## src/rtl/alu_seq_param.sv

```systemverilog
// Sequential add/sub/radix-4 Booth multiply/non-restoring divide on a shared WIDTH-bit bus, BEGIN/END framed.
// Define ALU_DIV_GUARD_EN to short-circuit divides whose quotient cannot fit (or divisor is zero) and flag err.
module alu_seq_param #(
  parameter int WIDTH = 8
) (
  input  logic             clk,
  input  logic             reset,
  input  logic             BEGIN,
  input  logic [1:0]       op_code,
  input  logic [WIDTH-1:0] inbus,
  output logic [WIDTH-1:0] outbus,
  output logic             END,
  output logic             busy,
  output logic             err
);

  localparam int CW = (WIDTH > 2) ? $clog2(WIDTH) : 1;
  localparam logic [CW-1:0] MUL_LAST = CW'(WIDTH / 2 - 1);
  localparam logic [CW-1:0] DIV_LAST = CW'(WIDTH - 1);

  localparam logic [1:0] OP_ADD = 2'b00;
  localparam logic [1:0] OP_SUB = 2'b01;
  localparam logic [1:0] OP_MUL = 2'b10;
  localparam logic [1:0] OP_DIV = 2'b11;

  typedef enum logic [2:0] {
    IDLE  = 3'd0,
    LOAD1 = 3'd1,
    LOAD2 = 3'd2,
    LOAD3 = 3'd3,
    EXEC  = 3'd4,
    CORR  = 3'd5,
    OUT1  = 3'd6,
    OUT2  = 3'd7
  } state_t;

  state_t           state;
  logic [1:0]       op;
  logic [WIDTH-1:0] xreg;   // X (add/sub/mul), dividend high then divisor (div)
  logic [WIDTH-1:0] qreg;   // Y / low product (mul), dividend low / quotient (div)
  logic [WIDTH+1:0] acc;
  logic             prev;
  logic [WIDTH:0]   rem;
  logic [CW-1:0]    cnt;

  // add / sub
  logic [WIDTH-1:0] addsub;
  assign addsub = (op == OP_SUB) ? (xreg - qreg) : (xreg + qreg);

  // one radix-4 Booth step: add the recoded digit times X, then arithmetic shift {acc,qreg} by 2
  logic [WIDTH+1:0] x_ext;
  logic [WIDTH+1:0] x_dbl;
  logic [WIDTH+1:0] booth_add;
  logic [WIDTH+1:0] booth_sum;
  logic [WIDTH+1:0] acc_nxt;
  logic [WIDTH-1:0] mul_q_nxt;

  always_comb begin
    x_ext     = {{2{xreg[WIDTH-1]}}, xreg};
    x_dbl     = {x_ext[WIDTH:0], 1'b0};
    booth_add = '0;
    case ({qreg[1:0], prev})
      3'b001, 3'b010: booth_add = x_ext;
      3'b011:         booth_add = x_dbl;
      3'b100:         booth_add = '0 - x_dbl;
      3'b101, 3'b110: booth_add = '0 - x_ext;
      default:        booth_add = '0;
    endcase
    booth_sum = acc + booth_add;
    acc_nxt   = {{2{booth_sum[WIDTH+1]}}, booth_sum[WIDTH+1:2]};
    mul_q_nxt = {booth_sum[1:0], qreg[WIDTH-1:2]};
  end

  // one non-restoring step; the WIDTH+1 bit wrap is harmless because the true remainder fits
  logic [WIDTH:0]   d_ext;
  logic [WIDTH:0]   div_shift;
  logic [WIDTH:0]   div_rem_nxt;
  logic [WIDTH:0]   div_fix;
  logic [WIDTH-1:0] div_q_nxt;

  always_comb begin
    d_ext       = {1'b0, xreg};
    div_shift   = {rem[WIDTH-1:0], qreg[WIDTH-1]};
    div_rem_nxt = rem[WIDTH] ? (div_shift + d_ext) : (div_shift - d_ext);
    div_q_nxt   = {qreg[WIDTH-2:0], ~div_rem_nxt[WIDTH]};
    div_fix     = rem[WIDTH] ? (rem + d_ext) : rem;
  end

`ifdef ALU_DIV_GUARD_EN
  logic div_bad;
  assign div_bad = (inbus == '0) || (rem[WIDTH-1:0] >= inbus);
`else
  assign err = 1'b0;
`endif

  always_ff @(posedge clk or negedge reset) begin
    if (!reset) begin
      state  <= IDLE;
      op     <= OP_ADD;
      xreg   <= '0;
      qreg   <= '0;
      acc    <= '0;
      prev   <= 1'b0;
      rem    <= '0;
      cnt    <= '0;
      outbus <= '0;
      END    <= 1'b0;
      busy   <= 1'b0;
`ifdef ALU_DIV_GUARD_EN
      err    <= 1'b0;
`endif
    end else begin
      case (state)
        IDLE: begin
          if (BEGIN) begin
            op    <= op_code;
            busy  <= 1'b1;
            state <= LOAD1;
`ifdef ALU_DIV_GUARD_EN
            err   <= 1'b0;
`endif
          end
        end

        LOAD1: begin
          xreg  <= inbus;
          state <= LOAD2;
        end

        LOAD2: begin
          qreg  <= inbus;
          acc   <= '0;
          prev  <= 1'b0;
          cnt   <= '0;
          rem   <= {1'b0, xreg};
          state <= (op == OP_DIV) ? LOAD3 : EXEC;
        end

        LOAD3: begin
          xreg <= inbus;
          cnt  <= '0;
`ifdef ALU_DIV_GUARD_EN
          if (div_bad) begin
            qreg   <= '1;
            outbus <= '0;
            err    <= 1'b1;
            state  <= OUT1;
          end else begin
            state <= EXEC;
          end
`else
          state <= EXEC;
`endif
        end

        EXEC: begin
          case (op)
            OP_ADD, OP_SUB: begin
              outbus <= addsub;
              END    <= 1'b1;
              state  <= OUT1;
            end
            OP_MUL: begin
              acc  <= acc_nxt;
              qreg <= mul_q_nxt;
              prev <= qreg[1];
              cnt  <= cnt + 1'b1;
              if (cnt == MUL_LAST) begin
                outbus <= acc_nxt[WIDTH-1:0];
                state  <= OUT1;
              end
            end
            default: begin
              rem  <= div_rem_nxt;
              qreg <= div_q_nxt;
              cnt  <= cnt + 1'b1;
              if (cnt == DIV_LAST) state <= CORR;
            end
          endcase
        end

        CORR: begin
          rem    <= div_fix;
          outbus <= div_fix[WIDTH-1:0];
          state  <= OUT1;
        end

        OUT1: begin
          if (op == OP_ADD || op == OP_SUB) begin
            outbus <= '0;
            END    <= 1'b0;
            busy   <= 1'b0;
            state  <= IDLE;
          end else begin
            outbus <= qreg;
            END    <= 1'b1;
            state  <= OUT2;
          end
        end

        OUT2: begin
          outbus <= '0;
          END    <= 1'b0;
          busy   <= 1'b0;
          state  <= IDLE;
        end

        default: state <= IDLE;
      endcase
    end
  end

endmodule

```

## config.mk

```make
export PLATFORM = asap7
export DESIGN_NAME = alu_seq_param
export DESIGN_NICKNAME = d
export VERILOG_FILES = /design/src/rtl/alu_seq_param.sv
export SDC_FILE = /design/constraint.sdc
export NUM_CORES = 1
export LEC_CHECK = 0
export ABC_AREA = 1
export ABC_CLOCK_PERIOD_IN_PS = 1065
export BUFFER_PORTS_ARGS = -buffer_cell BUFx2_ASAP7_75t_R
export CAP_MARGIN = 5
export CORE_MARGIN = 0.5
export CORE_UTILIZATION = 35
export CORNER = TC
export CTS_CLUSTER_DIAMETER = 25
export DETAILED_ROUTE_END_ITERATION = 10
export PLACE_DENSITY = 0.54
export SLEW_MARGIN = 20
export SYNTH_ARGS = -nofsm -noshare
export SYNTH_HDL_FRONTEND = slang
export SYNTH_SLANG_ARGS = --single-unit
```

## constraint.sdc

```tcl
# times in ps, capacitances in fF
create_clock -name clk -period 1065 [get_ports clk]
set_clock_uncertainty 20 [all_clocks]
set_input_delay 213 -clock clk [delete_from_list [all_inputs] [get_ports clk]]
set_output_delay 213 -clock clk [all_outputs]
set_load 1 [all_outputs]
```

# --- Word-level counts from Yosys, hierarchy flattened ---
# Cells that the tools add are included.
totals:
  reg_bits: 54
  input_bits: 13
  output_inout_bits: 11
  word_cells: 103
op_classes:
  n_addsub: 9
  n_eq_ne: 27
  mux: 31
  bitwise: 1
  reduce_logical: 24
op_table:
  columns: ["op", "n"]
  rows:
  - ["case mux 8 bit (2 select lines)", 3]
  - ["case mux 10 bit (4 select lines)", 1]
  - ["case mux 8 bit (4 select lines)", 1]
  - ["2-to-1 mux 9 bit", 3]
  - ["case mux 9 bit (3 select lines)", 1]
  - ["== test 3 bit (second input constant)", 8]
  - ["2-to-1 mux 8 bit", 3]
  - ["case mux 3 bit (8 select lines)", 1]
  - ["case mux 10 bit (2 select lines)", 1]
  - ["adder 9 x 8 -> 9 bit", 2]
  - ["2-to-1 mux 3 bit", 6]
  - ["== test 3 x 2 -> 1 bit (second input constant)", 5]
  - ["!= test 2 bit (second input constant)", 6]
  - ["case mux 3 bit (2 select lines)", 2]
  - ["AND reduction 2 bit", 6]
  - ["adder 10 bit", 1]
  - ["2-to-1 mux 10 bit", 1]
  - ["OR reduction 2 bit", 5]
  - ["subtractor 1 x 9 -> 10 bit (first input constant)", 1]
  - ["AND reduction 3 bit", 3]
  - ["nonzero test 3 bit", 3]
  - ["subtractor 1 x 8 -> 9 bit (first input constant)", 1]
  - ["subtractor 9 x 8 -> 9 bit", 1]
  - ["adder 8 bit", 1]
  - ["other kinds (17)", 26]

# --- Depth between registers and ports, before layout ---
# Gate-level depths: netlist of the first run.
depth:
  word_depth: 7
  ltp_mapped: 17
  mapped_depth_nobuf: 16

# --- Worst setup path after synthesis of the first run ---
# OpenSTA, ideal clock, no wires.
synth_timing:
  path_kind: "register -> register"
  start: "register xreg[0]"
  end: "register rem[7]"
  setup_ps: 28.2
  arrival_time_ps: 446.0
  required_time_ps: 1016.8
  path_slack_ps: 570.8
  stages_incl_launch_ff: 17
  path_buffers: 1
  period_less_slack_ps: 494.2
  path_cell_list: "DFFASRHQNx1 > BUFx6f > INVx1 > NAND2x1 > FAx1 > INVx1 > FAx1 > FAx1 > INVx1 > OA21x2 > AO221x1 > OA21x2 > FAx1 > XOR2x2 > AO21x1 > OA211x2 > AOI22x1"
synth_between:
  elab_chain_cells: 4
  elab_cells_between_ends: 7
  cone_classes: "add/sub (3); mux (4)"
synth_rtl:
  columns: ["item", "line", "source"]
  rows:
  - ["from (decl)", "39", "logic [WIDTH-1:0] xreg;"]
  - ["from (signal assigned)", "126", "xreg <= inbus;"]
  - ["from (signal assigned)", "140", "xreg <= inbus;"]
  - ["subtractor 9 x 8 -> 9 bit / adder 9 x 8 -> 9 bit (equally long branches)", "84", "div_rem_nxt = rem[WIDTH] ? (div_shift + d_ext) : (div_shift - d_ext);"]
  - ["2-to-1 mux 9 bit", "84", null]
  - ["2-to-1 mux 9 bit", "157", "case (op)"]
  - ["case mux 9 bit (3 select lines) *", "113", "case (state)"]
  - ["to (signal assigned)", "135", "rem <= {1'b0, xreg};"]
  - ["to (signal assigned)", "174", "rem <= div_rem_nxt;"]
  - ["to (signal assigned)", "183", "rem <= div_fix;"]
  - ["to (decl)", "43", "logic [WIDTH:0] rem;"]
# Every way passes the cells marked *; elsewhere a longest branch is shown, timed or not. The select of a mux whose other input is x is not followed.
# A chain may end at the register's enable or synchronous reset.

# --- Final worst setup path of the first run ---
layout_timing:
  start: "register rem[8]"
  end: "register rem[7]"
layout_between:
  elab_chain_cells: 3
  elab_cells_between_ends: 4
  cone_classes: "mux (4)"
layout_rtl:
  columns: ["item", "line"]
  rows:
  - ["2-to-1 mux 9 bit", "84"]
  - ["2-to-1 mux 9 bit", "157"]
  - ["case mux 9 bit (3 select lines) *", "113"]
# Marked as above.

==> results by stage, run 1 <==
Status:
- The run finished with clean final reports.

CTS:
- In this run the deepest clock path goes through 2 buffers.
- The clock root buffer master is BUFx4_ASAP7_75t_R.
- TritonCTS built the clock tree.
- Counting every sink on the clock net gives 52.
- The clock tree synthesis step divided the H-tree into 2 levels.
- In this run, post-CTS repair resized a total of 0 instances.
- For the worst-skew pair, the clock arrives at the later sink with an insertion delay of 64 ps.
- After clock tree synthesis, the clock-pin slew on the worst setup and hold paths is 35 ps.
- The post-cts hold buffer count is 0.
- After clock tree synthesis, the setup repair step added 0 buffers.
- TritonCTS created 5 clock buffers.

Synthesis:
- The number of storage elements in the synthesis netlist is 52.
- The area of the mapped netlist is 77.3 um2.
- After synthesis, the most frequently instantiated cells are 106 x INVx1_ASAP7_75t_R, 69 x NOR2x1_ASAP7_75t_R, 62 x AO21x1_ASAP7_75t_R, 52 x DFFASRHQNx1_ASAP7_75t_R, 46 x NAND2x1_ASAP7_75t_R.
- In the post-synthesis netlist, the biggest area contributors are DFFASRHQNx1_ASAP7_75t_R 26%, NOR2x1_ASAP7_75t_R 7.8%, AO21x1_ASAP7_75t_R 7.0%.
- In the synthesized netlist the dominant register cell turns out to be DFFASRHQNx1_ASAP7_75t_R.
- The unique cell type count in the Yosys netlist is 41.
- For this run, the number of Yosys warnings is 1.
- DFFASRHQNx1_ASAP7_75t_R takes more of the synthesized area than any other cell.
- The instance count of the mapped netlist is 646.
- The top cell type by area accounts for 25.5% of the synthesized area.
- The most frequently used cell type in the post-synthesis netlist is INVx1_ASAP7_75t_R.
- Of the synthesized area, sequential elements account for 25.5%.
- For this run, asynchronously set or reset flops after synthesis account for 100%.
- The mean instance size in the synthesized netlist is 0.120 um2.

Timing:
- The transition time at the pin with the least slew margin is 236 ps.
- Setup slack closes at 477 ps.
- The count of final max-slew check failures is 0.
- Of the available clock period, the critical path in the final layout requires 55.2%.
- The top achievable clock speed is 1700 MHz.
- The final hold violation count was 0.
- Setup repair after global routing left no endpoint under its margin.
- After layout, the minimum clock period comes to 588 ps.
- Summed over all failing endpoints, the final setup total negative slack is 0 ps.
- The number of endpoints failing setup at the final stage is 0.
- In this run the tightest slew margin relative to its limit is 26.2%.

Finish:
- The net total in the final layout is 728.
- The number of inserted filler cells in the final layout is 1,087.
- The area of all placed cells without fillers is 83.8 um2.
- Once layout is complete, the utilization of the core stands at 38.8%.
- The number of diodes added for antenna fixing is 0.
- In the final layout, the share of cells above drive strength 1 is 19.6%.
- The area added between synthesis and finish is 8.46%.

Global route:
- The number of global-route vias before repair came to 5,318.
- The total overflow left after global routing is 0.
- The first global-routing pass estimated 2.88 mm of wire.
- The largest net degree at the start of global routing is 53.
- Across every metal layer, demand over resource in global routing totals 9.41%.

Floorplan:
- The die covers 251 um2.
- Once the floorplan was initialized, standard cells occupied 35.8% of the core.
- In this run the count of I/O pins placed on the die edge is 24.
- The vertical extent of the die is 15.9 um.
- The initialized floorplan defines 54 standard-cell rows.
- After floorplanning, the core was sized to cover 216 um2.
- The floorplan step set the die width to 15.9 um.

Placement:
- The wire-length estimate of the detail-placed layout is 1.48 mm.
- OpenSTA, run right after detailed placement, puts the worst setup slack at 482 ps.
- The instance area at placement is 82.2 um2.
- Routability-driven placement finished with a final weighted congestion of 0.592.
- Port buffering added 22 buffers.

Critical path:
- STA classifies the critical path endpoint as a flop.
- The category of the critical setup timing path is reg2reg.
- The startpoint type of the worst setup path is a flop.
- Data on the critical path is required at its endpoint by 1088 ps.
- The endpoint identified for the worst register-to-register timing path is rem[7].
- Across all register-to-register paths, the minimum setup slack is 477 ps.
- The worst reg-to-reg path cell count is 14.
- Tracing the worst setup path back leads to its startpoint at rem[8].
- Data on the critical path arrives at its endpoint at 611 ps.
- Along the worst path, the maximum fanout reaches 26.
- The startpoint of the lowest-slack register-to-register path is rem[8].

Route:
- The average detailed-routed wire length per instance is 2.31 um.
- The first detailed-routing pass took 4 iterations.
- The detail route stage leaves a number of antenna-violating nets equal to 0.
- The detailed-route DRC error count is 0.
- The final routed wirelength across all metal layers is 1.87 mm.
- The routed layout has 5,816 vias.
- Using the TritonRoute via totals, the vias-per-cell ratio works out to 7.16.
- The violation count after the first detailed-route iteration is 151.

Hold path:
- The path category of the worst min-delay check is reg2reg.
- The cell depth of the worst hold path is 1.
- The worst hold path terminates at outbus[2].
- In this run the most critical hold path is launched from outbus[2].

Job:
- The number of maximum-capacitance violations is 0.
[metrics by stage]
step,hold WS [ps],instances
floorplan,36.4,697
global placement,38.8,802
detailed placement,38.9,802
CTS,38.1,810
global route,40.1,812
finish,38.4,812
[routing by layer]
| metal | up-vias | GRT usage, % | wire length, um |
|---|---|---|---|
| M1 | 2149 | - | - |
| M2 | 3347 | 21.5 | 696 |
| M3 | 300 | 20.6 | 1010 |
| M4 | 20 | 1.56 | 134 |
| M5 | 0 | 1.75 | 32 |
| M6 | 0 | 0 | 0 |
| M7 | - | 0 | 0 |
[area by class of cell]
class | count | area (um2) | share of cell area [%]
Multi-Input combinational cell | 452 | 50.3 | 60.0
Tie cell | 53 | 2.32 | 2.77
Sequential cell | 52 | 19.7 | 23.5
Tap cell | 108 | 3.15 | 3.76
Clock inverter | 3 | 0.539 | 0.644
Timing Repair Buffer | 24 | 2.13 | 2.54
Inverter | 115 | 5.16 | 6.16
Clock buffer | 5 | 0.510 | 0.609
[state kept, by name, summed over array words and instances (netlist names)]
signal  cells
rem         9
acc         8
outbus      8
qreg        8
xreg        8
cnt         3
state       3
op          2
END         1
busy        1
prev        1
[kinds of logic after synthesis]
kind of cell,after synthesis,synth area share (%)
DFF,52,25.5
and+or+nand+nor,199,25.1
AOI/OAI and AO/OA,207,29.7
adders and majority gates,14,3.51
xor gates and xnor gates,32,6.72
other,2,0.113
buffers and inverters,140,9.30
[critical path, stage by stage (launching register included)]
cell and delay (ps):
DFFASRHQNx1_ASAP7_75t_R 154, INVx1_ASAP7_75t_R 77, NOR2x1_ASAP7_75t_R 26, AO21x1_ASAP7_75t_R 31
FAx1_ASAP7_75t_R 42, OR2x2_ASAP7_75t_R 36, OAI21x1_ASAP7_75t_R 11, NOR2x1_ASAP7_75t_R 20
NOR2x1_ASAP7_75t_R 17, FAx1_ASAP7_75t_R 36, NAND2x1_ASAP7_75t_R 20, AOI21x1_ASAP7_75t_R 18
AND2x2_ASAP7_75t_R 24, OAI21x1_ASAP7_75t_R 11, AOI22x1_ASAP7_75t_R 21
[worst max-delay path by stage]
stage,to,cells past startpoint
floorplan,rem[7],16
global placement,rem[7],14
detailed placement,rem[7],14
CTS,rem[7],14
global route,rem[7],14
finish,rem[7],14
[cells in the final DEF, fill, tap and decap left out, types with 2 or more instances in the layout]
cell,n
AND2x2_ASAP7_75t_R,20
AND3x1_ASAP7_75t_R,23
AO21x1_ASAP7_75t_R,62
AO221x1_ASAP7_75t_R,5
AO22x1_ASAP7_75t_R,2
AO22x2_ASAP7_75t_R,2
AO32x1_ASAP7_75t_R,7
AOI211x1_ASAP7_75t_R,2
AOI21x1_ASAP7_75t_R,39
AOI22x1_ASAP7_75t_R,9
BUFx2_ASAP7_75t_R,22
BUFx4_ASAP7_75t_R,5
DFFASRHQNx1_ASAP7_75t_R,52
FAx1_ASAP7_75t_R,12
INVx1_ASAP7_75t_R,106
INVx2_ASAP7_75t_R,9
MAJx2_ASAP7_75t_R,2
NAND2x1_ASAP7_75t_R,46
NAND2x2_ASAP7_75t_R,4
NAND3x1_ASAP7_75t_R,14
NOR2x1_ASAP7_75t_R,69
NOR2x2_ASAP7_75t_R,3
NOR3x1_ASAP7_75t_R,7
OA211x2_ASAP7_75t_R,11
OA21x2_ASAP7_75t_R,22
OA22x2_ASAP7_75t_R,2
OAI21x1_ASAP7_75t_R,37
OAI22x1_ASAP7_75t_R,6
OR2x2_ASAP7_75t_R,2
OR3x1_ASAP7_75t_R,9
TIEHIx1_ASAP7_75t_R,52
XNOR2x2_ASAP7_75t_R,6
XOR2x1_ASAP7_75t_R,3
XOR2x2_ASAP7_75t_R,22
Power of run 1 is not shown: default switching activity piles up to over one toggle a cycle in this logic, so the estimate is an artifact.
==> run 2: changes to the inputs <==
Settings changed: ABC_AREA 1 to 0, ABC_CLOCK_PERIOD_IN_PS 1065 to 560.
Clock period 1065 ps to 560 ps, I/O delays scaled along.
==> run 2 against run 1 <==
Effect of this change: utilization down 0.21 points; worst hold slack worse by 1.7 ps; worst setup slack worse by 460 ps; final cell count shrank 6.3%.
==> results by stage, run 2 <==
Finish:
- The net total in the final layout is 678 (-6.9%).
- The share of the core filled with cells in the final layout was 38.6% (-0.21 points).
- The top cell types in the final layout, fill and taps aside, are 63 x AO21x1_ASAP7_75t_R, 56 x INVx1_ASAP7_75t_R, 52 x DFFASRHQNx1_ASAP7_75t_R, 52 x TIEHIx1_ASAP7_75t_R, 45 x XNOR2x2_ASAP7_75t_R.
- The number of diodes added for antenna fixing is 0 (unchanged).
- The commonest non-fill, non-tap cell in the layout is AO21x1_ASAP7_75t_R.
- The share of layout cells above drive strength 1 is 34.6% (+15 points).
- The top register by number of flip-flops is rem.
- The flip-flop count of the largest register, all copies and words added is 9 (unchanged).
- The area added between synthesis and finish is 8.91%.

Synthesis:
- The share of the synthesized area in the top cell type is 26.0% (+0.44 points).
- The instance count of the mapped netlist is 587 (-9.1%).
- The main flop type after synthesis is DFFASRHQNx1_ASAP7_75t_R.
- The most frequently used cell type in the post-synthesis netlist is AO21x1_ASAP7_75t_R.
- The area of the mapped netlist is 76.0 um2 (-1.7%).
- The number of storage elements in the synthesis netlist came to 52 (unchanged).
- The cell taking the most area after synthesis is DFFASRHQNx1_ASAP7_75t_R.
- The mean instance size in the synthesized netlist is 0.129 um2 (+8.2%).
- By count the netlist is led by 63 x AO21x1_ASAP7_75t_R, 57 x INVx1_ASAP7_75t_R, 52 x DFFASRHQNx1_ASAP7_75t_R, 45 x XNOR2x2_ASAP7_75t_R, 30 x BUFx2_ASAP7_75t_R.
- The total number of yosys warnings is 1 (unchanged).
- By area the synthesized netlist is led by DFFASRHQNx1_ASAP7_75t_R 26%, XNOR2x2_ASAP7_75t_R 9.5%, AO21x1_ASAP7_75t_R 7.3%.
- The fraction of registers with async set or reset after synthesis is 100% (unchanged).
- The post-synthesis sequential area ratio is 26.0% (+0.44 points).
- The unique cell type count in the Yosys netlist is 41 (unchanged).

Route:
- The final routed wirelength across all metal layers came to 1.89 mm (+0.85%).
- The count of nets left with antenna violations after detail routing is 0 (unchanged).
- The M4 wire length is 138 um (+3.0%).
- The detailed-routed wire length on M3 is 941 um (-6.7%).
- The number of vias per cell was 7.65 (+6.9%).
- The routed length on M2 was 755 um (+8.5%).
- The average detailed-routed wire length per instance was 2.48 um (+7.6%).
- The iteration count of the initial detailed-routing pass was 3 (-1).
- The detailed-route DRC error count is 0 (unchanged).
- The violation count after the first detailed-route iteration is 159 (+5.3%).
- The via count is 5,825 (+0.15%).

Timing:
- The transition time at the pin with the least slew margin was 130 ps (-107 ps).
- The number of endpoints failing setup at the final stage is 0 (unchanged).
- The worst-case hold slack came to 36.8 ps (-1.65 ps).
- Setup repair after global routing left no endpoint under its margin.
- The final critical-path required period is 540 ps (-48.6 ps).
- The final hold violation count came to 0 (unchanged).
- The relative slew slack is 59.5% (+33 points).
- The ratio of final minimum period to clock period is 96.4% (+41 points).
- The final worst-path setup slack is 20.4 ps (-456 ps).
- The count of final max-slew check failures is 0 (unchanged).
- The top achievable clock speed was 1850 MHz (+9.0%).
- The final setup TNS is 0 ps (unchanged).

Placement:
- The post-detailed-placement half-perimeter wirelength is 1.46 mm (-1.6%).
- The post-placement worst setup slack is 13.9 ps (-468 ps).
- The quantity of I/O buffers inserted on ports is 22 (unchanged).
- The routability congestion estimate is 0.573 (-3.3%).

Floorplan:
- The site row count is 54 (unchanged).
- The placeable core area is 214 um2 (-0.73%).
- The number of primary I/O pins was 24 (unchanged).
- The area enclosed by the die boundary is 247 um2 (-1.6%).
- The vertical extent of the die is 15.7 um (-0.79%).
- The x dimension of the die is 15.7 um (-0.79%).
- The initial core utilization is 35.5% (-0.34 points).

Status:
- The flow ran to the end, and the final reports show no timing, DRC or antenna violations.

Critical path:
- The critical path data required time came to 596 ps (-492 ps).
- The category of the critical setup timing path is reg2reg.
- The worst setup path is launched from a flop.
- The worst-path maximum fanout came to 3 (-88%).
- STA classifies the critical path endpoint as a flop.
- The arrival time of data at the critical path endpoint is 576 ps (-35 ps).

Job:
- The number of maximum-capacitance violations is 0 (unchanged).

CTS:
- The post-cts hold buffer count came to 0 (unchanged).
- The total clock sinks came to 52 (unchanged).
- The latest clock arrival within the worst-skew pair is 61 ps (-3 ps).
- The number of CTS-inserted buffers is 5 (unchanged).
- The CTS tree is built.
- The register clock-pin slew on the reported worst setup and hold paths came to 30 ps (-5 ps).
- The clock root buffer master is BUFx4_ASAP7_75t_R.
- The number of H-tree levels is 2 (unchanged).
- The clock tree buffer depth is 2 (unchanged).

Global route:
- The global-route wire length before repair is 2.82 mm (-1.9%).
- The global-route usage over all layers is 9.24% (-0.18 points).
- The final global-route overflow total is 0 (unchanged).
- The largest net degree at the start of global routing came to 29 (-45%).
- The number of global-route vias before repair came to 5,139 (-3.4%).

Hold path:
- The path category of the worst min-delay check is reg2reg.
[run 2: cell types whose count changed in the layout (fill, tap and decap cells not counted), sizes merged, moves of 23 or more]
| cell | before | now |
|---|---|---|
| BUF | 29 | 54 |
| INV | 117 | 59 |
| NAND2 | 50 | 27 |
| NOR2 | 72 | 29 |
| OAI21 | 37 | 9 |
| XNOR2 | 7 | 47 |
[run 2: through the flow]
step | cell area [um2] | std cells
after floorplan | 78.4 | 638
after global placement | 81.9 | 753
after detailed placement | 81.9 | 753
after CTS | 82.6 | 760
after global routing | 82.7 | 761
final | 82.7 | 761
[run 2: what timing repair did]
action,4_1_cts,5_1_grt
setup endpoints to repair,0,1
resized for setup,0,0
setup buffers,0,1
[run 2: layer usage]
layer / vias to the layer above / share of wire (%) / GRT usage [%]
M2: 3348 / 40 / 22.0
M6: 0 / 0 / 0
M5: 0 / 2.8 / 2.39
M7: - / 0 / 0
M1: 2102 / - / -
M3: 329 / 50 / 18.9
M4: 46 / 7.3 / 1.58
[run 2: cell families (layout without fill, tap and decap cells)]
family | Yosys count | in the layout | share of synthesized area, %
simple gates | 160 | 160 | 19.6
flops | 52 | 52 | 26.0
xor+xnor | 58 | 58 | 12.3
fa+ha+maj | 27 | 27 | 5.82
buf+inv | 98 | 113 | 7.81
other cells | 2 | 53 | 0.115
compound gates | 190 | 190 | 28.4
[run 2: final timing paths]
check | slack [ps] | from | cells after the start | to
max | 20 | xreg[0] | 17 | outbus[6]
min | 37 | outbus[5] | 1 | outbus[5]
max reg2reg | 20 | xreg[0] | 17 | outbus[6]
min reg2reg | 37 | outbus[5] | 1 | outbus[5]
max in group asynchronous | 367 | reset | 2 | rem[8]
min in group asynchronous | 41 | reset | 1 | acc[0]
[run 2: cell type report]
type | instances | area (um2)
fillers | 1106 | 131
multi-input cells | 435 | 50.2
flip-flops and latches | 52 | 19.7
repair buffers | 47 | 3.91
well taps | 108 | 3.15
inverters | 59 | 2.62
tie cells | 53 | 2.32
clock buffers | 7 | 0.787
[run 2: critical path: stages (launching register included)]
cell and delay [ps]:
DFFASRHQNx1_ASAP7_75t_R 66, OR2x2_ASAP7_75t_R 30, FAx1_ASAP7_75t_R 20, INVx1_ASAP7_75t_R 18
FAx1_ASAP7_75t_R 30, FAx1_ASAP7_75t_R 35, MAJx2_ASAP7_75t_R 36, MAJx2_ASAP7_75t_R 27
INVx2_ASAP7_75t_R 10, FAx1_ASAP7_75t_R 50, NOR2x1_ASAP7_75t_R 16, AO21x1_ASAP7_75t_R 25
NAND2x1_ASAP7_75t_R 13, OA211x2_ASAP7_75t_R 36, AND3x1_ASAP7_75t_R 26, INVx1_ASAP7_75t_R 9
OR4x1_ASAP7_75t_R 31, OA211x2_ASAP7_75t_R 37
Power of run 2 is left out for the same reason.
==> run 3: changes to the inputs <==
Settings changed: SETUP_SLACK_MARGIN set to 40.0.
==> run 3 against run 2 <==
Effect of this change: register-to-register slack gained 6 ps; die area unchanged; worst hold slack got worse by 0.51 ps; critical path type unchanged; clock-buffer cell count fell by 2; highest routed layer unchanged; worst setup slack better by 6.3 ps; sequential share of layout area is 0.31 points lower; flip-flop and latch count did not move; via count is 0.43% higher; fmax increased by 1.2%; non-clock buffer count grew 8.
==> results by stage, run 3 (same netlist as run 2, synthesis figures left out) <==
Finish:
- The share of layout cells above drive strength 1 is 35.8% (+1.2 points).
- The top register by number of flip-flops is rem.
- The number of diodes added for antenna fixing was 0 (unchanged).
- The flip-flop count of the largest register, all copies and words added is 9 (unchanged).
- The commonest non-fill, non-tap cell in the layout is AO21x1_ASAP7_75t_R.
- Compared with the post-synthesis result, the final layout area differs by 10.3%.
- The net total in the final layout came to 686 (+1.2%).
- The top cell types in the final layout, fill and taps aside, are 63 x AO21x1_ASAP7_75t_R, 55 x INVx1_ASAP7_75t_R, 52 x DFFASRHQNx1_ASAP7_75t_R, 52 x TIEHIx1_ASAP7_75t_R, 45 x XNOR2x2_ASAP7_75t_R.

CTS:
- The register clock-pin slew on the reported worst setup and hold paths is 34 ps (+4 ps).
- The root buffer cell chosen for the clock tree is BUFx4_ASAP7_75t_R.
- The latest clock arrival within the worst-skew pair is 63 ps (+2 ps).
- The number of CTS-inserted buffers is 5 (unchanged).
- TritonCTS built the clock tree.
- The number of H-tree levels came to 2 (unchanged).
- The total clock sinks is 52 (unchanged).
- The clock tree buffer depth is 2 (unchanged).

Route:
- The count of nets left with antenna violations after detail routing came to 0 (unchanged).
- The iteration count of the initial detailed-routing pass was 4 (+1).
- The via count is 5,850 (+0.43%).
- The detailed-route DRC error count is 0 (unchanged).
- The violation count after the first detailed-route iteration is 170 (+6.9%).
- The routed length on M2 is 731 um (-3.2%).
- The average detailed-routed wire length per instance is 2.37 um (-4.4%).
- The detailed-routed wire length on M3 is 929 um (-1.3%).
- The M4 wire length was 131 um (-5.1%).
- The number of vias per cell was 7.60 (-0.74%).
- The final routed wirelength across all metal layers was 1.83 mm (-3.2%).

Critical path:
- The worst-path maximum fanout is 2 (-1).
- The worst setup path is of the reg2reg kind.
- STA classifies the critical path startpoint as a flop.
- The critical path data required time was 600 ps (+4 ps).
- The worst setup path is captured at a flop.
- The arrival time of data at the critical path endpoint came to 573 ps (-3 ps).
- The register-to-register setup slack was 27 ps (+6 ps).

Floorplan:
- The vertical extent of the die came to 15.7 um (unchanged).
- The number of primary I/O pins was 24 (unchanged).
- The site row count is 54 (unchanged).
- The area enclosed by the die boundary came to 247 um2 (unchanged).
- The placeable core area is 214 um2 (unchanged).
- The initial core utilization is 35.5% (unchanged).
- The x dimension of the die is 15.7 um (unchanged).

Global route:
- The number of global-route vias before repair came to 5,211 (+1.4%).
- The global-route usage over all layers is 9.01% (-0.22 points).
- The global-route wire length before repair came to 2.80 mm (-0.99%).
- The final global-route overflow total was 0 (unchanged).
- The largest net degree at the start of global routing was 31 (+6.9%).

Placement:
- The quantity of I/O buffers inserted on ports is 22 (unchanged).
- The routability congestion estimate came to 0.593 (+3.5%).
- The post-placement worst setup slack is 14.9 ps (+0.981 ps).
- The post-detailed-placement half-perimeter wirelength was 1.43 mm (-1.8%).

Timing:
- Setup repair after global routing could not meet its margin everywhere.
- The relative slew slack was 62.9% (+3.4 points).
- The number of endpoints failing setup at the final stage is 0 (unchanged).
- The ratio of final minimum period to clock period is 95.2% (-1.1 points).
- The final critical-path required period came to 533 ps (-6.28 ps).
- The final worst-path setup slack is 26.7 ps (+6.28 ps).
- The top achievable clock speed is 1870 MHz (+1.2%).
- The count of final max-slew check failures is 0 (unchanged).
- The final hold violation count is 0 (unchanged).
- The transition time at the pin with the least slew margin is 119 ps (-10.9 ps).

Job:
- The number of maximum-capacitance violations is 0 (unchanged).

Status:
- The flow ran to the end, and the final reports show no timing, DRC or antenna violations.

Hold path:
- The min-delay analysis places its worst path in the category reg2reg.
[run 3: timing repair]
action	in CTS	in global routing
setup buffers	3	4
setup endpoints to repair	3	3
resized for setup	2	5
hold buffers	0	0
hold endpoints to repair	0	0
pin swaps	7	7
[run 3: area by class of cell]
cell class,instances,area [um2]
clock buffer,5,0.510
clock inverter,3,0.539
fill,1089,130
inverter,59,2.65
multi-input combinational,435,50.2
sequential,52,19.7
tap,108,3.15
tie,53,2.32
timing repair buffer,55,4.69
[run 3: critical path: stages, from the launching register on]
cell and delay [ps]:
DFFASRHQNx1_ASAP7_75t_R 66, OR2x2_ASAP7_75t_R 30, FAx1_ASAP7_75t_R 20, INVx1_ASAP7_75t_R 18
FAx1_ASAP7_75t_R 34, FAx1_ASAP7_75t_R 31, MAJx2_ASAP7_75t_R 35, MAJx2_ASAP7_75t_R 27
INVx2_ASAP7_75t_R 10, FAx1_ASAP7_75t_R 49, NOR2x1_ASAP7_75t_R 16, AO21x1_ASAP7_75t_R 25
NAND2x1_ASAP7_75t_R 15, OA211x2_ASAP7_75t_R 34, AND3x1_ASAP7_75t_R 25, INVx1_ASAP7_75t_R 9
OR4x1_ASAP7_75t_R 31, OA211x2_ASAP7_75t_R 35
[run 3: stage by stage]
step / hold slack, ps / cells / TNS (ps) / cell area, um2 / util (%)
floorplan: 35.2 / 638 / -4.00 / 78.4 / -
finish: 36.3 / 770 / 0 / 83.8 / 39.1
global placement: 37.8 / 755 / 0 / 81.9 / 38.3
CTS: 36.7 / 766 / 0 / 83.3 / 38.9
detailed placement: 38.0 / 755 / 0 / 81.9 / 38.3
global route: 37.2 / 770 / 0 / 83.8 / 39.1
[run 3: final timing paths]
| check | cells after the start | end | from |
|---|---|---|---|
| setup / recovery | 17 | outbus[6] | xreg[0] |
| min in group asynchronous | 1 | acc[5] | reset |
| setup reg to reg | 17 | outbus[6] | xreg[0] |
| max in group asynchronous | 2 | rem[7] | reset |
| hold reg to reg | 1 | outbus[4] | outbus[4] |
| hold / removal | 1 | outbus[4] | outbus[4] |
[run 3: metal layers]
metal | vias to the layer above | global-route usage, % | part of all wire (%)
M6 | 0 | 0 | 0
M2 | 3372 | 21.7 | 40
M7 | - | 0 | 0
M5 | 0 | 1.59 | 1.9
M3 | 320 | 18.9 | 51
M1 | 2118 | - | -
M4 | 40 | 1.41 | 7.2
Power of run 3 is left out for the same reason.
